`src/rtl/fir_decimator_out.sv`:
```
// Output stage for the gaussian FIR: drops the pipeline-fill transient, decimates by DECIM,
// and buffers kept samples in a show-ahead FIFO behind a valid/ready handshake.
module fir_decimator_out #(
  parameter int WIDTH  = 8,
  parameter int NCOEFS = 300,
  parameter int DECIM  = 4,
  parameter int DEPTH  = 8
) (
  input  logic                       clock,
  input  logic                       nreset,
  input  logic                       en,
  input  logic [WIDTH-1:0]           xn,
  output logic [WIDTH-1:0]           yn,
  output logic                       yn_valid,
  input  logic                       yn_ready,
  output logic [$clog2(DEPTH):0]     level,
  output logic                       overflow,
  input  logic                       clr_ovf
);

  localparam int AW  = $clog2(DEPTH);
  localparam int LW  = AW + 1;
  localparam int WCW = $clog2(NCOEFS) + 1;
  localparam int PW  = $clog2(DECIM) + 1;

  typedef enum logic [1:0] {
    S_IDLE   = 2'd0,
    S_WARMUP = 2'd1,
    S_RUN    = 2'd2
  } state_t;

  state_t           state_q, state_d;
  logic [WCW-1:0]   warm_q, warm_d;
  logic [PW-1:0]    phase_q, phase_d;
  logic [AW-1:0]    wr_ptr_q, wr_ptr_d;
  logic [AW-1:0]    rd_ptr_q, rd_ptr_d;
  logic [LW-1:0]    level_q, level_d;
  logic             ovf_q, ovf_d;
  logic [WIDTH-1:0] mem_q [DEPTH];

  logic keep;
  logic push;
  logic pop;
  logic drop;

  // Sequencer: the cycle en is first seen in IDLE already counts as the first discarded
  // sample, so WARMUP only has to cover the remaining NCOEFS-2 of the fill transient.
  always_comb begin
    // NOTE: every signal gets a default first so no path through the case leaves it
    // unassigned; otherwise synthesis would infer a latch to hold the old value.
    state_d = state_q;
    warm_d  = warm_q;
    phase_d = phase_q;
    keep    = 1'b0;
    if (!en) begin
      state_d = S_IDLE;
      warm_d  = '0;
      phase_d = '0;
    end else begin
      unique case (state_q)
        S_IDLE: begin
          warm_d  = '0;
          phase_d = '0;
          state_d = (NCOEFS <= 2) ? S_RUN : S_WARMUP;
        end
        S_WARMUP: begin
          warm_d  = warm_q + WCW'(1);
          phase_d = '0;
          if (warm_q + WCW'(1) == WCW'(NCOEFS - 2)) begin
            state_d = S_RUN;
            warm_d  = '0;
          end
        end
        S_RUN: begin
          keep    = (phase_q == '0);
          phase_d = (phase_q == PW'(DECIM - 1)) ? '0 : phase_q + PW'(1);
        end
        default: begin
          state_d = S_IDLE;
          warm_d  = '0;
          phase_d = '0;
        end
      endcase
    end
  end

  // A pop frees a slot in the same cycle, so a full FIFO can still accept a kept sample.
  always_comb begin
    pop      = (level_q != '0) && yn_ready;
    push     = keep && ((level_q != LW'(DEPTH)) || pop);
    drop     = keep && !push;
    wr_ptr_d = push ? wr_ptr_q + AW'(1) : wr_ptr_q;
    rd_ptr_d = pop  ? rd_ptr_q + AW'(1) : rd_ptr_q;
    level_d  = level_q;
    if (push && !pop) level_d = level_q + LW'(1);
    if (pop && !push) level_d = level_q - LW'(1);
    ovf_d    = ovf_q;
    if (clr_ovf) ovf_d = 1'b0;
    if (drop)    ovf_d = 1'b1;
  end

  always_ff @(posedge clock or negedge nreset) begin
    if (!nreset) begin
      state_q  <= S_IDLE;
      warm_q   <= '0;
      phase_q  <= '0;
      wr_ptr_q <= '0;
      rd_ptr_q <= '0;
      level_q  <= '0;
      ovf_q    <= 1'b0;
    end else begin
      // NOTE: non-blocking assignments here, so every flop samples the pre-edge values
      // regardless of statement order.
      state_q  <= state_d;
      warm_q   <= warm_d;
      phase_q  <= phase_d;
      wr_ptr_q <= wr_ptr_d;
      rd_ptr_q <= rd_ptr_d;
      level_q  <= level_d;
      ovf_q    <= ovf_d;
    end
  end

  // NOTE: the storage is reset because yn is read straight from it and must be 0 after
  // reset; with a handful of entries this costs little.
  always_ff @(posedge clock or negedge nreset) begin
    if (!nreset) begin
      for (int i = 0; i < DEPTH; i++) mem_q[i] <= '0;
    end else if (push) begin
      mem_q[wr_ptr_q] <= xn;
    end
  end

  assign yn       = mem_q[rd_ptr_q];
  assign yn_valid = (level_q != '0);
  assign level    = level_q;
  assign overflow = ovf_q;

endmodule

```
`config.mk`:
```
export PLATFORM = asap7
export DESIGN_NAME = fir_decimator_out
export DESIGN_NICKNAME = d
export VERILOG_FILES = /design/src/rtl/fir_decimator_out.sv
export SDC_FILE = /design/constraint.sdc
export NUM_CORES = 1
export LEC_CHECK = 0
export ABC_CLOCK_PERIOD_IN_PS = 540
export BUFFER_PORTS_ARGS = -buffer_cell BUFx2_ASAP7_75t_R
export CAP_MARGIN = 20
export CORE_AREA = 1 1 19.9 10.7
export CORNER = BC
export CTS_CLUSTER_SIZE = 10
export DETAILED_ROUTE_END_ITERATION = 12
export DIE_AREA = 0 0 20.9 11.7
export GPL_TIMING_DRIVEN = 0
export PLACE_DENSITY = 0.67
export SETUP_SLACK_MARGIN = 10.0
export SLEW_MARGIN = 10
export SYNTH_ARGS = -nofsm -noshare
export SYNTH_HDL_FRONTEND = slang
export SYNTH_SLANG_ARGS = --single-unit
export TNS_END_PERCENT = 20
```
`constraint.sdc`:
```
# times in ps, capacitances in fF
create_clock -name clock -period 540 [get_ports clock]
set_clock_uncertainty 5 [all_clocks]
set_input_delay 54 -clock clock [delete_from_list [all_inputs] [get_ports clock]]
set_output_delay 54 -clock clock [all_outputs]
set_load 5 [all_outputs]
```
`asap7_excerpts/config.mk`:
```
# From asap7/config.mk (excerpt)
# The design's config.mk overrides what is set with ?=.
export DONT_USE_CELLS          = *x1p*_ASAP7* *xp*_ASAP7*
export DONT_USE_CELLS          += SDF* ICG*
export IO_PLACER_H             ?= M4
export IO_PLACER_V             ?= M5
export PLACE_DENSITY ?= 0.60
export MIN_ROUTING_LAYER       ?= M2
export MIN_CLK_ROUTING_LAYER   ?= M4
export MAX_ROUTING_LAYER       ?= M7
```
`asap7_excerpts/tech.lef`:
```
# From asap7/lef/asap7_tech_1x_201209.lef (excerpt)
LAYER M1
  TYPE ROUTING ;
  DIRECTION VERTICAL ;
  PITCH 0.036 ;
  WIDTH 0.018 ;
END M1
LAYER M2
  TYPE ROUTING ;
  DIRECTION HORIZONTAL ;
  WIDTH 0.018 ;
  PITCH 0.045 0.036 ;
END M2
LAYER M3
  TYPE ROUTING ;
  DIRECTION VERTICAL ;
  PITCH 0.036 ;
  WIDTH 0.018 ;
END M3
LAYER M4
  TYPE ROUTING ;
  DIRECTION HORIZONTAL ;
  PITCH 0.048 ;
  WIDTH 0.024 ;
END M4
LAYER M5
  TYPE ROUTING ;
  DIRECTION VERTICAL ;
  PITCH 0.048 ;
  WIDTH 0.024 ;
END M5
LAYER M6
  TYPE ROUTING ;
  DIRECTION HORIZONTAL ;
  PITCH 0.064 ;
  WIDTH 0.032 ;
END M6
LAYER M7
  TYPE ROUTING ;
  DIRECTION VERTICAL ;
  PITCH 0.064 ;
  WIDTH 0.032 ;
  TYPE ROUTING ;
  DIRECTION VERTICAL ;
END M7
# From asap7/lef/asap7sc7p5t_28_R_1x_220121a.lef (excerpt)
SITE asap7sc7p5t
  CLASS CORE ;
  SIZE 0.054 BY 0.270 ;
END asap7sc7p5t
```
`asap7_excerpts/setRC.tcl`:
```
# From asap7/setRC.tcl (excerpt)
# Resistance in kohm and capacitance in fF, per um of wire. Final timing uses extracted values instead.
set_layer_rc -layer M2 -resistance 4.62311E-02 -capacitance 1.84542E-01
set_layer_rc -layer M3 -resistance 3.63251E-02 -capacitance 1.53955E-01
set_layer_rc -layer M4 -resistance 2.03083E-02 -capacitance 1.89434E-01
set_layer_rc -layer M5 -resistance 1.93005E-02 -capacitance 1.71593E-01
set_layer_rc -layer M6 -resistance 1.18619E-02 -capacitance 1.76146E-01
set_layer_rc -layer M7 -resistance 1.25311E-02 -capacitance 1.47030E-01
set_wire_rc -signal -resistance 3.23151E-02 -capacitance 1.73323E-01
set_wire_rc -clock -resistance 5.13971E-02 -capacitance 1.44549E-01
```
`asap7_excerpts/cells.lib`:
```
/* An excerpt, not the whole library; the values are those that the flow read. It holds, for a
   selection of cell families, the type with the most total area after synthesis (run 1). Some cells
   of the worst setup path after synthesis (run 1) are included. Some of that path's arcs have their
   delay table, with only the index points near the path's slews and loads. Of an arc's conditions,
   only those that set its delay on the path are kept. Units and nominal conditions, the same in
   each file, are given once. Everything else is left out. */
/* asap7/lib/NLDM/asap7sc7p5t_INVBUF_RVT_FF_nldm_220122.lib.gz */
library (asap7sc7p5t_INVBUF_RVT_FF_nldm_211120) {
  delay_model : table_lookup;
  capacitive_load_unit (1,ff);
  leakage_power_unit : "1pW";
  time_unit : "1ps";
  voltage_unit : "1V";
  nom_temperature : 0;
  nom_voltage : 0.77;
  operating_conditions (PVT_0P77V_0C) {
    process : 1;
    temperature : 0;
    voltage : 0.77;
  }
  lu_table_template (delay_template_7x7_x1) {
    variable_1 : input_net_transition;
    variable_2 : total_output_net_capacitance;
  }
  cell (BUFx2_ASAP7_75t_R) {
    area : 0.0729;
    pin (Y) {
      direction : output;
      function : "A";
      timing () {
        related_pin : "A";
        timing_sense : positive_unate;
        timing_type : combinational;
        cell_rise (delay_template_7x7_x1) {
          index_1 ("10, 20");
          index_2 ("5.76, 11.52");
          values ( \
            "20.7855, 28.5441", \
            "23.4934, 31.2509" \
          );
        }
      }
    }
    pin (A) {
      direction : input;
      capacitance : 0.577042;
    }
  }
  cell (INVx1_ASAP7_75t_R) {
    area : 0.04374;
    pin (Y) {
      direction : output;
      function : "!A";
      timing () {
        related_pin : "A";
        timing_sense : negative_unate;
        timing_type : combinational;
        cell_fall (delay_template_7x7_x1) {
          index_1 ("20, 40");
          index_2 ("2.88, 5.76, 11.52");
          values ( \
            "14.3589, 21.2492, 34.4354", \
            "18.6943, 27.2499, 40.9069" \
          );
        }
      }
    }
    pin (A) {
      direction : input;
      capacitance : 0.683716;
    }
  }
}
/* asap7/lib/NLDM/asap7sc7p5t_OA_RVT_FF_nldm_211120.lib.gz */
library (asap7sc7p5t_OA_RVT_FF_nldm_211120) {
  lu_table_template (delay_template_7x7_x1) {
    variable_1 : input_net_transition;
    variable_2 : total_output_net_capacitance;
  }
  cell (OA211x2_ASAP7_75t_R) {
    area : 0.11664;
    pin (Y) {
      direction : output;
      function : "(A1 * B * C) + (A2 * B * C)";
      timing () {
        related_pin : "B";
        timing_sense : positive_unate;
        timing_type : combinational;
        when : "(A1 * A2 * C)";
        cell_fall (delay_template_7x7_x1) {
          index_1 ("10, 20, 40, 80");
          index_2 ("1.44, 2.88");
          values ( \
            "27.1545, 30.0301", \
            "30.2822, 33.1619", \
            "37.2423, 40.0897", \
            "48.6831, 51.7503" \
          );
        }
      }
    }
    pin (A1) {
      direction : input;
      capacitance : 0.541166;
    }
    pin (A2) {
      direction : input;
      capacitance : 0.570419;
    }
    pin (B) {
      direction : input;
      capacitance : 0.437017;
    }
    pin (C) {
      direction : input;
      capacitance : 0.447261;
    }
  }
  cell (OA21x2_ASAP7_75t_R) {
    area : 0.10206;
    leakage_power () {
      value : 118.393;
    }
    pin (Y) {
      direction : output;
      function : "(A1 * B) + (A2 * B)";
      timing () {
        related_pin : "B";
        timing_sense : positive_unate;
        timing_type : combinational;
        when : "(A1 * !A2)";
        cell_fall (delay_template_7x7_x1) {
          index_1 ("5, 10, 20");
          index_2 ("2.88, 5.76");
          values ( \
            "14.6307, 18.3546", \
            "16.2854, 20.017", \
            "19.4093, 23.1649" \
          );
        }
      }
    }
    pin (A1) {
      direction : input;
      capacitance : 0.618357;
    }
    pin (A2) {
      direction : input;
      capacitance : 0.64849;
    }
    pin (B) {
      direction : input;
      capacitance : 0.636321;
    }
  }
}
/* asap7/lib/NLDM/asap7sc7p5t_SIMPLE_RVT_FF_nldm_211120.lib.gz */
library (asap7sc7p5t_SIMPLE_RVT_FF_nldm_250407) {
  lu_table_template (delay_template_7x7) {
    variable_1 : input_net_transition;
    variable_2 : total_output_net_capacitance;
  }
  cell (NAND2x1_ASAP7_75t_R) {
    area : 0.08748;
    cell_leakage_power : 73.0228;
    leakage_power () {
      value : 73.0228;
    }
    pin (Y) {
      direction : output;
      function : "(!A) + (!B)";
    }
    pin (A) {
      direction : input;
      capacitance : 1.07898;
    }
    pin (B) {
      direction : input;
      capacitance : 1.08055;
    }
  }
  cell (OR3x1_ASAP7_75t_R) {
    area : 0.08748;
    pin (Y) {
      direction : output;
      function : "(A) + (B) + (C)";
      timing () {
        related_pin : "B";
        timing_sense : positive_unate;
        timing_type : combinational;
        cell_fall (delay_template_7x7) {
          index_1 ("5, 10");
          index_2 ("0.72, 1.44");
          values ( \
            "19.2169, 21.7814", \
            "20.2748, 22.8326" \
          );
        }
      }
    }
    pin (A) {
      direction : input;
      capacitance : 0.653695;
    }
    pin (B) {
      direction : input;
      capacitance : 0.613187;
    }
    pin (C) {
      direction : input;
      capacitance : 0.646268;
    }
  }
}
/* asap7/lib/NLDM/asap7sc7p5t_SEQ_RVT_FF_nldm_220123.lib */
library (asap7sc7p5t_SEQ_RVT_FF_nldm_220123) {
  lu_table_template (delay_template_7x7) {
    variable_1 : input_net_transition;
    variable_2 : total_output_net_capacitance;
  }
  cell (DFFASRHQNx1_ASAP7_75t_R) {
    area : 0.37908;
    leakage_power () {
      value : 190.671;
    }
    pin (QN) {
      direction : output;
      function : "IQN";
      timing () {
        related_pin : "CLK";
        timing_sense : non_unate;
        timing_type : rising_edge;
        cell_rise (delay_template_7x7) {
          index_1 ("5, 10");
          index_2 ("0.72, 1.44");
          values ( \
            "36.9439, 40.4758", \
            "38.459, 42.001" \
          );
        }
      }
    }
    pin (CLK) {
      direction : input;
      capacitance : 0.503152;
    }
    pin (D) {
      direction : input;
      capacitance : 0.623429;
    }
    pin (RESETN) {
      direction : input;
      capacitance : 0.802909;
    }
    pin (SETN) {
      direction : input;
      capacitance : 1.16446;
    }
    ff (IQN,IQNN) {
      clear : "!SETN";
      clocked_on : "CLK";
      next_state : "!D";
      preset : "!RESETN";
    }
  }
}
```
# After elaboration in Yosys (flattened, before gate mapping)
# Index checks and enable logic that the tools add are counted.
[totals] ff_bits=90 inputBits=13 out_inout_bits=14 elab_cells=69
[op_classes] addsub=6 magnitude_cmp=3 n_eq_ne=7 mux=21 bitwise_logic=2 n_reduce_logical=15
[op_table] cell="$bwmux W64" n=1
[op_table] cell="$bmux W8 S3" n=1
[op_table] cell="$demux W8 S3" n=1
[op_table] cell="$mux W8" n=3
[op_table] cell="$mux W10" n=2
[op_table] cell="$pmux W10 S2" n=1
[op_table] cell="$add A10 B1 Y10 const B" n=1
[op_table] cell="$eq A10 B9 Y1 const B" n=1
[op_table] cell="$add A3 B1 Y3 const B" n=3
[op_table] cell="$mux W3" n=3
[op_table] cell="$ge A4 B4 Y1 const B" n=2
[op_table] cell="$mux W4" n=2
[op_table] cell="$not A3 Y4" n=2
[op_table] cell="$logic_and A1 B1 Y1" n=6
[op_table] cell="$pmux W2 S3" n=1
[op_table] cell="$add A4 B1 Y4 const B" n=1
[op_table] cell="$lt A4 B1 Y1 const B" n=1
[op_table] cell="$mux W1" n=4
[op_table] cell="$mux W2" n=2
[op_table] cell="$ne A4 B4 Y1 const B" n=1
[op_table] cell="$reduce_bool A2 Y1" n=2
[op_table] cell="$reduce_bool A4 Y1" n=1
[op_table] cell="$sub A4 B1 Y4 const B" n=1
[op_table] cell="$eq A3 B2 Y1 const B" n=1
[op_table] cell="9 further kinds" n=10

# Depth between registers and ports, before layout
# Gate-level depths: netlist (run 1).
[logic_depth] word_depth=7 ltp_mapped=8 ltp_nobuf=7

# Worst setup path after synthesis (run 1)
# OpenSTA, ideal clock, no wires.
[synth_path] kind="register to output" start="register rd_ptr_q[1]" end="output port yn[6]" arrival_ps=172.8 t_required_ps=481.0 setup_slack_ps=308.2 path_stages_with_launch=7 n_path_buf=2 path_cell_list="DFFASRHQNx1 > BUFx2 > INVx1 > BUFx2 > OA211x2 > OR3x1 > OA21x2"
[synth_between] elab_chain_len=4
[synth_rtl] element="from (decl)" line="36" rtl="logic [AW-1:0] rd_ptr_q, rd_ptr_d;"
[synth_rtl] element="from (signal assigned)" line="118" rtl="rd_ptr_q <= rd_ptr_d;"
[synth_rtl] element="$not A3 Y4 (implied by the code)" line="134" rtl="assign yn = mem_q[rd_ptr_q];"
[synth_rtl] element="$bmux W8 S3" line="134"
[synth_rtl] element="$mux W8 (implied by the code) (2 in a row)" line="134"
[synth_rtl] element="to (decl)" line="13" rtl="output logic [WIDTH-1:0] yn,"
# No other way between the ends. The select of a mux whose other input is x is not followed.

# Worst setup path in the final report (run 1)
# Ends and elaborated chain as after synthesis.

# Cells and area after synthesis (run 1), for the excerpt's cell types
[synth_cell_usage] cell_type="DFFASRHQNx1" n=90 area_um2=34.117
[synth_cell_usage] cell_type="NAND2x1" n=96 area_um2=8.398
[synth_cell_usage] cell_type="OA21x2" n=74 area_um2=7.552
[synth_cell_usage] cell_type="OA211x2" n=31 area_um2=3.616
[synth_cell_usage] cell_type="INVx1" n=51 area_um2=2.231
[synth_cell_usage] cell_type="OR3x1" n=16 area_um2=1.400
[synth_cell_usage] cell_type="BUFx2" n=11 area_um2=0.802
[synth_cell_usage] cell_type="types not in the excerpt (24)" n=113 area_um2=12.466
[synth_cell_usage] cell_type="all cells" n=482 area_um2=70.582

# Cell delays on the worst setup path before layout (run 1)
# OpenSTA, ideal clock, no wires.
[synth_launch] kind="register to output" launch_clock_arrival_ps=0.0
[synth_path_arcs] cell_type="DFFASRHQNx1" pins="CLK -> QN" edges="rise -> rise" input_slew_ps=0.0 load_fF=0.58 cell_delay_ps=34.7 out_arrival_ps=34.7
[synth_path_arcs] cell_type="BUFx2" pins="A -> Y" edges="rise -> rise" input_slew_ps=12.5 load_fF=6.96 cell_delay_ps=23.1 out_arrival_ps=57.8
[synth_path_arcs] cell_type="INVx1" pins="A -> Y" edges="rise -> fall" input_slew_ps=23.5 load_fF=3.16 cell_delay_ps=15.8 out_arrival_ps=73.6
[synth_path_arcs] cell_type="BUFx2" pins="A -> Y" edges="fall -> fall" input_slew_ps=20.3 load_fF=10.14 cell_delay_ps=29.5 out_arrival_ps=103.1
[synth_path_arcs] cell_type="OA211x2" pins="B -> Y" edges="fall -> fall" input_slew_ps=28.0 load_fF=0.61 cell_delay_ps=31.4 out_arrival_ps=134.5
[synth_path_arcs] cell_type="OR3x1" pins="B -> Y" edges="fall -> fall" input_slew_ps=9.2 load_fF=0.63 cell_delay_ps=19.8 out_arrival_ps=154.3
[synth_path_arcs] cell_type="OA21x2" pins="B -> Y" edges="fall -> fall" input_slew_ps=8.5 load_fF=5.00 cell_delay_ps=18.5 out_arrival_ps=172.8
[synth_capture] arrival_ps=172.8 t_required_ps=481.0 setup_slack_ps=308.2

==> tab_implementation.tex, run 1 <==
\begin{tabular}{lr}
\hline
Metric & Value \\
\hline
\multicolumn{2}{l}{\textbf{Outcome}} \\
\quad Outcome & finished clean \\
\multicolumn{2}{l}{\textbf{Synthesis}} \\
\quad Cell taking the most area after synthesis & DFFASRHQNx1\_ASAP7\_75t\_R \\
\quad Number of warning messages in the yosys log & 1 \\
\quad Number of distinct library cells after synthesis & 31 \\
\quad Area contributors post-synth & DFFASRHQNx1\_ASAP7\_75t\_R 48\%, NAND2x1\_ASAP7\_75t\_R 12\%, OA21x2\_ASAP7\_75t\_R 11\% \\
\quad Sequential fraction of the synthesis area & 0.483 \\
\quad Async S/R FF share, synth & 1.00 \\
\quad Gate Count Post-Synth & 482 \\
\quad Commonest cells in the netlist & 96 x NAND2x1\_ASAP7\_75t\_R, 90 x DFFASRHQNx1\_ASAP7\_75t\_R, 74 x OA21x2\_ASAP7\_75t\_R \\
\quad Share of the synthesized area in the top cell type & 0.483 \\
\quad Most numerous cell in the Yosys netlist & NAND2x1\_ASAP7\_75t\_R \\
\quad Number of storage elements in the synthesis netlist & 90 \\
\quad Mapped Area & 70.6 sq um \\
\quad Synth Flop Type & DFFASRHQNx1\_ASAP7\_75t\_R \\
\quad Mapped Avg Cell Area & 0.146 sq um \\
\multicolumn{2}{l}{\textbf{Setup path}} \\
\quad Critical Path Source Type & register \\
\quad Highest net fanout along the worst path & 10 \\
\quad Required arrival time at the worst endpoint & 481 ps \\
\quad Number of cells on the worst reg-to-reg path & 8 \\
\quad Data arrival time of the worst path & 265 ps \\
\quad Path type of the worst setup path & reg -> out \\
\quad Kind of end point of the critical path & primary output \\
\multicolumn{2}{l}{\textbf{Drt}} \\
\quad M3 wire length & 633 um \\
\quad Via Count & 4,947 \\
\quad Post-detailed-route via-to-cell ratio & 7.20 \\
\quad Remaining routing DRC violations & 0 \\
\quad M4 Routed Length & 152 um \\
\quad Average routed wire per standard cell & 2.18 um \\
\quad Number of detailed-route iterations in the first pass & 4 \\
\quad Wire length on M2 & 681 um \\
\quad Total length of routed wires & 1500 um \\
\quad Antenna Violating Nets Remaining & 0 \\
\quad Number of design-rule violations left by the first detailed-router iteration & 101 \\
\multicolumn{2}{l}{\textbf{CTS}} \\
\quad TritonCTS clock tree & built \\
\quad Skew-Pair Late Insertion Delay & 51 ps \\
\quad Number of buffers added to fix hold violations after cts & 2 \\
\quad Count of H-tree levels built during CTS & 3 \\
\quad Worst-path clk slew & 19 ps \\
\quad Clock sink count & 90 \\
\quad Maximum number of buffers from clock root to sink & 2 \\
\quad Number of buffers added by the clock tree synthesis step & 9 \\
\quad Post-CTS Setup Bufs & 0 \\
\quad Root Buffer Master & BUFx4\_ASAP7\_75t\_R \\
\quad Post-CTS resize count & 0 \\
\multicolumn{2}{l}{\textbf{Die}} \\
\quad Floorplan Core Area & 178 sq um \\
\quad I/O pin count & 27 \\
\quad Die area & 245 sq um \\
\quad Number of standard-cell rows in the floorplan & 35 \\
\quad Die boundary height & 11.7 um \\
\quad Effective utilization at floorplan & 0.396 \\
\quad Die W & 20.9 um \\
\multicolumn{2}{l}{\textbf{STA}} \\
\quad Worst slew slack as a fraction of its limit & 0.842 \\
\quad Final-report hold violation count & 0 \\
\quad Total negative slack & 0 ps \\
\quad Min Clock Period, post-route & 324 ps \\
\quad Final critical-path share of the clock period & 0.601 \\
\quad Worst hold margin & 2.34 ps \\
\quad Unrepaired setup endpoints after global routing & no \\
\quad Count of final max-slew check failures & 0 \\
\quad Final setup vio count & 0 \\
\quad FMAX & 3080 MHz \\
\quad Slew at the pin closest to its max-slew limit & 50.7 ps \\
\multicolumn{2}{l}{\textbf{Global routing}} \\
\quad M2 routing resource usage after global routing & 0.214 \\
\quad Overall overflow remaining after global route & 0 \\
\quad Largest net degree at the start of global routing & 35 \\
\quad Vias in the first global route & 4,405 \\
\quad Peak-usage layer in the global routing report & M2 \\
\quad Global Route M3 Usage & 0.132 \\
\quad Global-route wire length before repair & 2380 um \\
\quad Global-route usage over all layers & 0.0780 \\
\quad M4 capacity usage during global routing & 0.0243 \\
\multicolumn{2}{l}{\textbf{Flow run}} \\
\quad Max-Cap Viols & 0 \\
\multicolumn{2}{l}{\textbf{Place}} \\
\quad Count of buffers inserted at the top-level ports & 26 \\
\quad HPWL Detailed & 1110 um \\
\quad Final weighted congestion in routability-driven placement & 0.564 \\
\multicolumn{2}{l}{\textbf{Hold path}} \\
\quad HP Class & in -> async \\
\multicolumn{2}{l}{\textbf{Power}} \\
\quad Net switching component of the power & 0.284 mW \\
\quad Sw frac & 0.405 \\
\quad Static leakage & 48.4 nW \\
\quad Cell Pwr Density & 8670 mW/mm\^{}2 \\
\quad Clock share of power & 0.203 \\
\quad Cell internal pwr & 0.418 mW \\
\quad Peak supply drop & 2.50 mV \\
\quad Combinational cell fraction of total power & 0.476 \\
\quad Seq pwr share & 0.321 \\
\multicolumn{2}{l}{\textbf{Final layout}} \\
\quad Proportion of layout cells with a drive suffix above 1 & 0.345 \\
\quad Area growth from synthesis to layout & 14.8\% \\
\quad Final Core Density & 0.455 \\
\quad \# diodes & 0 \\
\quad Final layout net count & 627 \\
\hline
\end{tabular}
worst max-delay path, cell delays in order (launching register included):
cell,delay [ps]
DFFASRHQNx1_ASAP7_75t_R,41
BUFx2_ASAP7_75t_R,26
INVx1_ASAP7_75t_R,21
BUFx2_ASAP7_75t_R,34
OA211x2_ASAP7_75t_R,36
OR3x1_ASAP7_75t_R,20
OA21x2_ASAP7_75t_R,13
BUFx2_ASAP7_75t_R,19
power by group through the flow:
stage | Sequential, mW | Combinational [mW] | Clock, mW
final | 0.226 | 0.334 | 0.143
after global routing | 0.227 | 0.348 | 0.151
after CTS | 0.226 | 0.336 | 0.145
after detailed placement | 0.232 | 0.335 | 0
after global placement | 0.233 | 0.330 | 0
after floorplan | 0.231 | 0.261 | 0
area by class of cell:
type	count	area, sq um
fill	881	97.1
multi-input combinational	310	31.1
buffer	29	3.02
sequential	90	34.1
clock buffer	11	1.17
clock inverter	4	0.335
timing repair buffer	31	3.00
tie	90	3.94
inverter	52	2.29
tap	70	2.04
layer usage:
| layer | vias up | part of all wire |
|---|---|---|
| M4 | 36 | 0.10 |
| M5 | 2 | 0.019 |
| M3 | 290 | 0.42 |
| M6 | 0 | 0 |
| M7 | - | 0 |
| M1 | 1777 | - |
| M2 | 2842 | 0.46 |
metrics by stage:
step / cells / setup slack, ps / area [sq um] / power, mW
after floorplan: 571 / 308 / 74.5 / 0.492
after global placement: 667 / 273 / 78.4 / 0.563
after detailed placement: 670 / 269 / 79.4 / 0.567
after CTS: 687 / 215 / 81.0 / 0.707
after global routing: 687 / 207 / 81.0 / 0.727
final: 687 / 216 / 81.0 / 0.703
cells by family (layout without fill, tap and decap cells):
family / Yosys count / in the layout / synth area share
buffers and inverters: 81 / 127 / 0.0752
and+or+nand+nor: 164 / 164 / 0.213
other: 1 / 90 / 0.000620
adders and majority gates: 1 / 1 / 0.00289
xor gates and xnor gates: 10 / 10 / 0.0227
DFF: 90 / 90 / 0.483
AOI/OAI and AO/OA: 135 / 135 / 0.202
path summary, 6_finish.rpt:
| kind | startpoint | to | slack [ps] |
|---|---|---|---|
| max in group asynchronous | nreset | mem_q[30]$_DFFE_PN0P_ | 456 |
| min in group clock | clr_ovf | overflow$_DFFE_PN0P_ | 12 |
| min reg2reg | overflow$_DFFE_PN0P_ | overflow$_DFFE_PN0P_ | 34 |
| min | nreset | level[2]$_DFFE_PN0P_ | 2 |
| max | rd_ptr_q[1]$_DFFE_PN0P_ | yn[6] | 216 |
| max reg2reg | level[2]$_DFFE_PN0P_ | mem_q[30]$_DFFE_PN0P_ | 293 |
state kept, by name, indices dropped and copies added, names as in the netlist:
register / flops
phase_q: 3
overflow: 1
warm_q: 10
wr_ptr_q: 3
level: 4
rd_ptr_q: 3
state_q: 2
mem_q: 64
layout by cell type, fill, tap and decap left out, types with 8 or more instances in the layout:
cell                     count
OAI21x1_ASAP7_75t_R         12
OR2x2_ASAP7_75t_R           11
DFFASRHQNx1_ASAP7_75t_R     90
BUFx3_ASAP7_75t_R            9
INVx1_ASAP7_75t_R           51
TIEHIx1_ASAP7_75t_R         90
XNOR2x2_ASAP7_75t_R          8
OA21x2_ASAP7_75t_R          74
AND2x2_ASAP7_75t_R           9
BUFx2_ASAP7_75t_R           40
NAND2x1_ASAP7_75t_R         96
OR5x1_ASAP7_75t_R            8
OR3x1_ASAP7_75t_R           16
AO21x1_ASAP7_75t_R          14
BUFx4_ASAP7_75t_R            9
OA211x2_ASAP7_75t_R         31
No activity file was read; power rests on OpenSTA's default activity.
==> run 2: changes to the inputs <==
--- a/config.mk
+++ b/config.mk
@@ -5,7 +5,7 @@
 export SDC_FILE = /design/constraint.sdc
 export NUM_CORES = 1
 export LEC_CHECK = 0
-export ABC_CLOCK_PERIOD_IN_PS = 540
+export ABC_CLOCK_PERIOD_IN_PS = 290
 export BUFFER_PORTS_ARGS = -buffer_cell BUFx2_ASAP7_75t_R
 export CAP_MARGIN = 20
 export CORE_AREA = 1 1 19.9 10.7
@@ -14,7 +14,7 @@
 export DETAILED_ROUTE_END_ITERATION = 12
 export DIE_AREA = 0 0 20.9 11.7
 export GPL_TIMING_DRIVEN = 0
-export PLACE_DENSITY = 0.67
+export PLACE_DENSITY = 0.69
 export SETUP_SLACK_MARGIN = 10.0
 export SLEW_MARGIN = 10
 export SYNTH_ARGS = -nofsm -noshare
==> constraint.sdc (replaced) <==
# times in ps, capacitances in fF
create_clock -name clock -period 290 [get_ports clock]
set_clock_uncertainty 5 [all_clocks]
set_input_delay 29 -clock clock [delete_from_list [all_inputs] [get_ports clock]]
set_output_delay 29 -clock clock [all_outputs]
set_load 5 [all_outputs]
==> tab_implementation.tex, run 2 (synthesized netlist as in run 1, its figures left out) <==
\begin{tabular}{lr}
\hline
Metric & Value \\
\hline
\multicolumn{2}{l}{\textbf{Power}} \\
\quad Cell internal pwr & 0.782 mW (was 0.418 mW) \\
\quad Sw frac & 0.406 (was 0.405) \\
\quad Combinational cell fraction of total power & 0.476 (about the same) \\
\quad Seq pwr share & 0.319 (was 0.321) \\
\quad Cell Pwr Density & 16,100 mW/mm\^{}2 (was 8670 mW/mm\^{}2) \\
\quad Static leakage & 48.8 nW (was 48.4 nW) \\
\quad Clock share of power & 0.205 (was 0.203) \\
\quad Peak supply drop & 5.05 mV (was 2.50 mV) \\
\quad Net switching component of the power & 0.534 mW (was 0.284 mW) \\
\multicolumn{2}{l}{\textbf{Final layout}} \\
\quad Most frequent cells in the layout & 96 x NAND2x1\_ASAP7\_75t\_R, 90 x DFFASRHQNx1\_ASAP7\_75t\_R, 90 x TIEHIx1\_ASAP7\_75t\_R (unchanged) \\
\quad Final layout net count & 639 (was 627) \\
\quad Proportion of layout cells with a drive suffix above 1 & 0.360 (was 0.345) \\
\quad Largest register by flop count & mem\_q (unchanged) \\
\quad \# diodes & 0 (unchanged) \\
\quad Most common cell after layout, fill and taps aside & NAND2x1\_ASAP7\_75t\_R (unchanged) \\
\quad Final standard cell area without fillers & 81.8 sq um (was 81.0 sq um) \\
\quad Area growth from synthesis to layout & 15.9\% (was 14.8\%) \\
\quad Number of flip-flops in the largest register & 64 (unchanged) \\
\multicolumn{2}{l}{\textbf{Drt}} \\
\quad Number of detailed-route iterations in the first pass & 4 (unchanged) \\
\quad Antenna Violating Nets Remaining & 0 (unchanged) \\
\quad Via Count & 4,952 (was 4,947) \\
\quad Number of design-rule violations left by the first detailed-router iteration & 151 (was 101) \\
\quad Remaining routing DRC violations & 0 (unchanged) \\
\quad Total length of routed wires & 1470 um (was 1500 um) \\
\quad Average routed wire per standard cell & 2.10 um (was 2.18 um) \\
\quad Post-detailed-route via-to-cell ratio & 7.07 (was 7.20) \\
\multicolumn{2}{l}{\textbf{Hold path}} \\
\quad HP Class & in -> async (unchanged) \\
\multicolumn{2}{l}{\textbf{Setup path}} \\
\quad Largest stage delay on the critical path & 40 ps (was 41 ps) \\
\quad Critical Path Source Type & register (unchanged) \\
\quad Reg2Reg Launch Point & level[2]\$\_DFFE\_PN0P\_ (unchanged) \\
\quad Slowest-stage cell, CP & DFFASRHQNx1\_ASAP7\_75t\_R (unchanged) \\
\quad Path type of the worst setup path & reg -> out (unchanged) \\
\quad Data arrival time of the worst path & 241 ps (was 265 ps) \\
\quad Kind of end point of the critical path & primary output (unchanged) \\
\quad Required arrival time at the worst endpoint & 256 ps (was 481 ps) \\
\quad Cell class contributing the biggest share of worst-path delay & buffers and inverters (unchanged) \\
\quad Critical Path Most Common Cell & BUFx2\_ASAP7\_75t\_R (unchanged) \\
\quad Highest net fanout along the worst path & 10 (unchanged) \\
\quad Number of cells on the worst reg-to-reg path & 8 (unchanged) \\
\quad CP Cell Sequence & BUFx2, INVx2, BUFx4f, OA211x2, OR3x1, OA21x2, BUFx2 (was BUFx2, INVx1, BUFx2, OA211x2, OR3x1, OA21x2, BUFx2) \\
\quad Worst r2r dst & mem\_q[7]\$\_DFFE\_PN0P\_ (was mem\_q[30]\$\_DFFE\_PN0P\_) \\
\quad Worst setup slack for register-to-register paths & 47 ps (was 293 ps) \\
\quad Buf+Inv Stages, Crit Path & 4 (unchanged) \\
\multicolumn{2}{l}{\textbf{CTS}} \\
\quad Skew-Pair Late Insertion Delay & 49 ps (was 51 ps) \\
\quad Root Buffer Master & BUFx4\_ASAP7\_75t\_R (unchanged) \\
\quad Worst-path clk slew & 21 ps (was 19 ps) \\
\quad Post-CTS Setup Bufs & 0 (unchanged) \\
\quad TritonCTS clock tree & built (unchanged) \\
\quad Maximum number of buffers from clock root to sink & 2 (unchanged) \\
\quad Clock sink count & 90 (unchanged) \\
\quad Count of H-tree levels built during CTS & 3 (unchanged) \\
\quad Number of buffers added by the clock tree synthesis step & 9 (unchanged) \\
\multicolumn{2}{l}{\textbf{STA}} \\
\quad Worst hold margin & 5.30 ps (was 2.34 ps) \\
\quad Final critical-path share of the clock period & 0.949 \\
\quad Count of final max-slew check failures & 0 (unchanged) \\
\quad Worst slew slack as a fraction of its limit & 0.760 (was 0.842) \\
\quad Unrepaired setup endpoints after global routing & yes (was no) \\
\quad Final-report hold violation count & 0 (unchanged) \\
\quad Slew at the pin closest to its max-slew limit & 76.8 ps (was 50.7 ps) \\
\quad Min Clock Period, post-route & 275 ps \\
\quad FMAX & 3630 MHz \\
\quad Total negative slack & 0 ps (unchanged) \\
\quad Final setup vio count & 0 (unchanged) \\
\multicolumn{2}{l}{\textbf{Place}} \\
\quad HPWL Detailed & 1060 um (was 1110 um) \\
\quad Final weighted congestion in routability-driven placement & 0.552 (was 0.564) \\
\quad Count of buffers inserted at the top-level ports & 26 (unchanged) \\
\quad DP Area & 79.1 sq um (was 79.4 sq um) \\
\multicolumn{2}{l}{\textbf{Global routing}} \\
\quad Largest net degree at the start of global routing & 37 (was 35) \\
\quad Overall overflow remaining after global route & 0 (unchanged) \\
\quad Global-route usage over all layers & 0.0755 (was 0.0780) \\
\quad Global-route wire length before repair & 2350 um (was 2380 um) \\
\quad Vias in the first global route & 4,456 (was 4,405) \\
\multicolumn{2}{l}{\textbf{Die}} \\
\quad Floorplan Core Area & 178 sq um (unchanged) \\
\quad Number of standard-cell rows in the floorplan & 35 (unchanged) \\
\quad Die area & 245 sq um (unchanged) \\
\quad Effective utilization at floorplan & 0.396 (unchanged) \\
\quad Die W & 20.9 um (unchanged) \\
\quad I/O pin count & 27 (unchanged) \\
\quad Die boundary height & 11.7 um (unchanged) \\
\multicolumn{2}{l}{\textbf{Outcome}} \\
\quad Outcome & finished clean (unchanged) \\
\multicolumn{2}{l}{\textbf{Flow run}} \\
\quad Max-Cap Viols & 0 (unchanged) \\
\hline
\end{tabular}
==> run 2: changes by cell type in the layout (fill, tap and decap cells not counted) <==
cell	before	now
BUFx2_ASAP7_75t_R	40	50
BUFx16f_ASAP7_75t_R	3	2
INVx3_ASAP7_75t_R	2	4
BUFx4f_ASAP7_75t_R	4	5
INVx1_ASAP7_75t_R	51	50
INVx2_ASAP7_75t_R	1	2
BUFx3_ASAP7_75t_R	9	10
==> run 2: power by group through the flow <==
stage	registers, mW	clock network (mW)	logic [mW]
3_5_place_dp	0.433	0	0.618
3_3_place_gp	0.434	0	0.610
6_report	0.420	0.269	0.626
2_1_floorplan	0.430	0	0.486
4_1_cts	0.420	0.275	0.626
5_1_grt	0.422	0.288	0.650
==> run 2: how the worst max path moves through the flow <==
stage	startpoint	to	slack (ps)	cells past startpoint
2_1_floorplan	state_q[0]$_DFFE_PN0P_	level[2]$_DFFE_PN0P_	65	8
3_3_place_gp	rd_ptr_q[1]$_DFFE_PN0P_	yn[6]	49	7
3_5_place_dp	rd_ptr_q[1]$_DFFE_PN0P_	yn[6]	49	7
4_1_cts	rd_ptr_q[1]$_DFFE_PN0P_	yn[4]	12	7
5_1_grt	rd_ptr_q[1]$_DFFE_PN0P_	yn[6]	10	7
6_report	rd_ptr_q[1]$_DFFE_PN0P_	yn[6]	15	7
==> run 2: repair_timing <==
item	in CTS	in global routing
setup endpoints to repair	1	6
hold buffers	15	0
endpoints found under the hold margin	80	0
resized for setup	3	1
==> run 2: per-stage QoR <==
stage          setup slack [ps]  utilization  cells  power [mW]
2_1_floorplan              65.4            -    571       0.916
3_3_place_gp               48.5        0.440    667        1.04
3_5_place_dp               49.2        0.444    669        1.05
4_1_cts                    11.6        0.459    700        1.32
5_1_grt                    9.81        0.459    700        1.36
6_report                   14.7        0.459    700        1.32
==> run 2: final cells by class <==
type                       instances  area (sq um)
fill                             863          96.3
timing repair buffer              43          3.63
buffer                            29          3.08
clock buffer                      10          1.09
inverter                          52          2.30
tap                               70          2.04
tie                               90          3.94
sequential                        90          34.1
clock inverter                     6         0.481
multi-input combinational        310          31.1
==> run 2: tightest hold or removal path: stages <==
cell and delay (ps):
BUFx2_ASAP7_75t_R 10, BUFx2_ASAP7_75t_R 11, BUFx2_ASAP7_75t_R 15, BUFx16f_ASAP7_75t_R 17
==> run 2: layer usage <==
| layer | up-vias | wire (um) | global-route usage |
|---|---|---|---|
| M1 | 1802 | - | - |
| M2 | 2787 | 629 | 0.203 |
| M3 | 327 | 634 | 0.131 |
| M4 | 36 | 179 | 0.0240 |
| M5 | 0 | 28 | 0.0135 |
| M6 | 0 | 0 | 0 |
| M7 | - | 0 | 0 |
==> run 3: changes to the inputs <==
--- a/config.mk
+++ b/config.mk
@@ -5,16 +5,16 @@
 export SDC_FILE = /design/constraint.sdc
 export NUM_CORES = 1
 export LEC_CHECK = 0
-export ABC_CLOCK_PERIOD_IN_PS = 290
+export ABC_CLOCK_PERIOD_IN_PS = 310
 export BUFFER_PORTS_ARGS = -buffer_cell BUFx2_ASAP7_75t_R
 export CAP_MARGIN = 20
-export CORE_AREA = 1 1 19.9 10.7
+export CORE_AREA = 1 1 14.4 14.6
 export CORNER = BC
 export CTS_CLUSTER_SIZE = 10
 export DETAILED_ROUTE_END_ITERATION = 12
-export DIE_AREA = 0 0 20.9 11.7
+export DIE_AREA = 0 0 15.4 15.6
 export GPL_TIMING_DRIVEN = 0
-export PLACE_DENSITY = 0.69
+export PLACE_DENSITY = 0.67
 export SETUP_SLACK_MARGIN = 10.0
 export SLEW_MARGIN = 10
 export SYNTH_ARGS = -nofsm -noshare
==> constraint.sdc (replaced) <==
# times in ps, capacitances in fF
create_clock -name clock -period 310 [get_ports clock]
set_clock_uncertainty 5 [all_clocks]
set_input_delay 31 -clock clock [delete_from_list [all_inputs] [get_ports clock]]
set_output_delay 31 -clock clock [all_outputs]
set_load 5 [all_outputs]
==> tab_implementation.tex, run 3 (synthesized netlist as in run 1, its figures left out) <==
\begin{tabular}{lr}
\hline
Metric & Value \\
\hline
\multicolumn{2}{l}{\textbf{Outcome}} \\
\quad Outcome & finished clean (unchanged) \\
\multicolumn{2}{l}{\textbf{Drt}} \\
\quad Via Count & 4,727 (was 4,952) \\
\quad Number of detailed-route iterations in the first pass & 4 (unchanged) \\
\quad Antenna Violating Nets Remaining & 0 (unchanged) \\
\quad Remaining routing DRC violations & 0 (unchanged) \\
\quad Average routed wire per standard cell & 1.94 um (was 2.10 um) \\
\quad Post-detailed-route via-to-cell ratio & 6.56 (was 7.07) \\
\quad Total length of routed wires & 1400 um (was 1470 um) \\
\quad Number of design-rule violations left by the first detailed-router iteration & 171 (was 151) \\
\multicolumn{2}{l}{\textbf{Setup path}} \\
\quad Number of cells on the worst reg-to-reg path & 8 (unchanged) \\
\quad Largest stage delay on the critical path & 40 ps (about the same) \\
\quad Reg2Reg Launch Point & level[2]\$\_DFFE\_PN0P\_ (unchanged) \\
\quad Highest net fanout along the worst path & 10 (unchanged) \\
\quad Slowest-stage cell, CP & DFFASRHQNx1\_ASAP7\_75t\_R (unchanged) \\
\quad Path type of the worst setup path & reg -> out (unchanged) \\
\quad Critical Path Most Common Cell & BUFx2\_ASAP7\_75t\_R (unchanged) \\
\quad Worst setup slack for register-to-register paths & 68 ps (was 47 ps) \\
\quad Critical Path Source Type & register (unchanged) \\
\quad Data arrival time of the worst path & 248 ps (was 241 ps) \\
\quad Cell class contributing the biggest share of worst-path delay & buffers and inverters (unchanged) \\
\quad Buf+Inv Stages, Crit Path & 4 (unchanged) \\
\quad CP Cell Sequence & BUFx2, INVx1, BUFx3, OA211x2, OR3x1, OA21x2, BUFx2 (was BUFx2, INVx2, BUFx4f, OA211x2, OR3x1, OA21x2, BUFx2) \\
\quad Worst r2r dst & mem\_q[45]\$\_DFFE\_PN0P\_ (was mem\_q[7]\$\_DFFE\_PN0P\_) \\
\quad Required arrival time at the worst endpoint & 274 ps (was 256 ps) \\
\quad Kind of end point of the critical path & primary output (unchanged) \\
\multicolumn{2}{l}{\textbf{Final layout}} \\
\quad Final Core Density & 0.455 (was 0.459) \\
\quad Final standard cell area without fillers & 82.0 sq um (was 81.8 sq um) \\
\quad Proportion of layout cells with a drive suffix above 1 & 0.349 (was 0.360) \\
\quad Most common cell after layout, fill and taps aside & NAND2x1\_ASAP7\_75t\_R (unchanged) \\
\quad Area growth from synthesis to layout & 16.2\% (was 15.9\%) \\
\quad Number of flip-flops in the largest register & 64 (unchanged) \\
\quad Number of non-filler instances in the completed layout & 721 (was 700) \\
\quad \# diodes & 0 (unchanged) \\
\quad Largest register by flop count & mem\_q (unchanged) \\
\quad Final layout net count & 633 (was 639) \\
\quad Most frequent cells in the layout & 96 x NAND2x1\_ASAP7\_75t\_R, 90 x DFFASRHQNx1\_ASAP7\_75t\_R, 90 x TIEHIx1\_ASAP7\_75t\_R (unchanged) \\
\multicolumn{2}{l}{\textbf{Place}} \\
\quad Final weighted congestion in routability-driven placement & 0.578 (was 0.552) \\
\quad HPWL Detailed & 1000 um (was 1060 um) \\
\quad Worst setup timing slack at the placement stage & 71.6 ps (was 49.2 ps) \\
\quad DP Area & 79.9 sq um (was 79.1 sq um) \\
\quad Count of buffers inserted at the top-level ports & 26 (unchanged) \\
\quad Count of placed standard cells including taps & 699 (was 669) \\
\multicolumn{2}{l}{\textbf{Die}} \\
\quad I/O pin count & 27 (unchanged) \\
\quad Number of standard-cell rows in the floorplan & 50 (was 35) \\
\quad Die W & 15.4 um (was 20.9 um) \\
\quad Die boundary height & 15.6 um (was 11.7 um) \\
\quad Effective utilization at floorplan & 0.392 (was 0.396) \\
\quad Die area & 240 sq um (was 245 sq um) \\
\quad Floorplan Core Area & 180 sq um (was 178 sq um) \\
\multicolumn{2}{l}{\textbf{CTS}} \\
\quad Skew-Pair Late Insertion Delay & 48 ps (was 49 ps) \\
\quad Worst-path clk slew & 19 ps (was 21 ps) \\
\quad Post-CTS Setup Bufs & 0 (unchanged) \\
\quad Count of H-tree levels built during CTS & 3 (unchanged) \\
\quad TritonCTS clock tree & built (unchanged) \\
\quad Root Buffer Master & BUFx4\_ASAP7\_75t\_R (unchanged) \\
\quad Maximum number of buffers from clock root to sink & 2 (unchanged) \\
\quad Number of buffers added by the clock tree synthesis step & 9 (unchanged) \\
\quad Clock sink count & 90 (unchanged) \\
\multicolumn{2}{l}{\textbf{Power}} \\
\quad Seq pwr share & 0.326 (was 0.319) \\
\quad Combinational cell fraction of total power & 0.475 (was 0.476) \\
\quad Power consumption & 1.21 mW (was 1.32 mW) \\
\quad Cell Pwr Density & 14,700 mW/mm\^{}2 (was 16,100 mW/mm\^{}2) \\
\quad Cell internal pwr & 0.733 mW (was 0.782 mW) \\
\quad Net switching component of the power & 0.475 mW (was 0.534 mW) \\
\quad Clock share of power & 0.199 (was 0.205) \\
\quad Sw frac & 0.393 (was 0.406) \\
\quad Static leakage & 48.4 nW (was 48.8 nW) \\
\quad Peak supply drop & 5.44 mV (was 5.05 mV) \\
\multicolumn{2}{l}{\textbf{Global routing}} \\
\quad Vias in the first global route & 4,410 (was 4,456) \\
\quad Largest net degree at the start of global routing & 38 (was 37) \\
\quad Overall overflow remaining after global route & 0 (unchanged) \\
\quad Global-route wire length before repair & 2260 um (was 2350 um) \\
\quad Global-route usage over all layers & 0.0727 (was 0.0755) \\
\multicolumn{2}{l}{\textbf{STA}} \\
\quad Unrepaired setup endpoints after global routing & no (was yes) \\
\quad Final critical-path share of the clock period & 0.917 \\
\quad Total negative slack & 0 ps (unchanged) \\
\quad Count of final max-slew check failures & 0 (unchanged) \\
\quad Final-report hold violation count & 0 (unchanged) \\
\quad PnR worst setup slack & 25.9 ps (was 14.7 ps) \\
\quad Worst hold margin & 1.08 ps (was 5.30 ps) \\
\quad Slew at the pin closest to its max-slew limit & 90.0 ps (was 76.8 ps) \\
\quad Min Clock Period, post-route & 284 ps \\
\quad Worst slew slack as a fraction of its limit & 0.719 (was 0.760) \\
\quad Final setup vio count & 0 (unchanged) \\
\quad FMAX & 3520 MHz \\
\multicolumn{2}{l}{\textbf{Flow run}} \\
\quad Max-Cap Viols & 0 (unchanged) \\
\multicolumn{2}{l}{\textbf{Hold path}} \\
\quad HP Class & in -> async (unchanged) \\
\hline
\end{tabular}
[run 3: what timing repair did]
item / CTS / global route
hold endpoints to repair: 24 / 19
endpoints found under the setup margin: 0 / 1
hold buffers: 3 / 6
gates resized for setup: 0 / 1
[run 3: worst max path at each step]
stage	start	to	slack [ps]	cells past startpoint
floorplan	state_q[0]$_DFFE_PN0P_	level[2]$_DFFE_PN0P_	85	8
global placement	rd_ptr_q[1]$_DFFE_PN0P_	yn[6]	72	7
detailed placement	rd_ptr_q[1]$_DFFE_PN0P_	yn[6]	72	7
CTS	rd_ptr_q[1]$_DFFE_PN0P_	yn[6]	16	7
global route	rd_ptr_q[1]$_DFFE_PN0P_	yn[6]	13	7
finish	rd_ptr_q[1]$_DFFE_PN0P_	yn[6]	26	7
[run 3: area by class of cell]
type	instances	area, sq um
inverter	52	2.29
fill	927	98.1
sequential	90	34.1
timing repair buffer	37	3.19
clock inverter	2	0.175
tie	90	3.94
tap	100	2.92
buffer	29	3.03
multi-input combinational	310	31.1
clock buffer	11	1.22
[run 3: power by group through the flow]
stage          Combinational [mW]  Sequential, mW  Clock [mW]
6_report                    0.574           0.394       0.240
5_1_grt                     0.597           0.395       0.257
4_1_cts                     0.572           0.394       0.245
3_5_place_dp                0.571           0.404           0
3_3_place_gp                0.564           0.406           0
2_1_floorplan               0.455           0.402           0
[run 3: metal layers]
layer  share of wire  track usage  wire, um  vias up
M6                 0            0         0        0
M3              0.49        0.145       685      244
M5             0.013       0.0124        18        0
M4             0.087       0.0224       122       18
M2              0.41        0.175       573     2678
M7                 0            0         0        -
M1                 -            -         -     1787
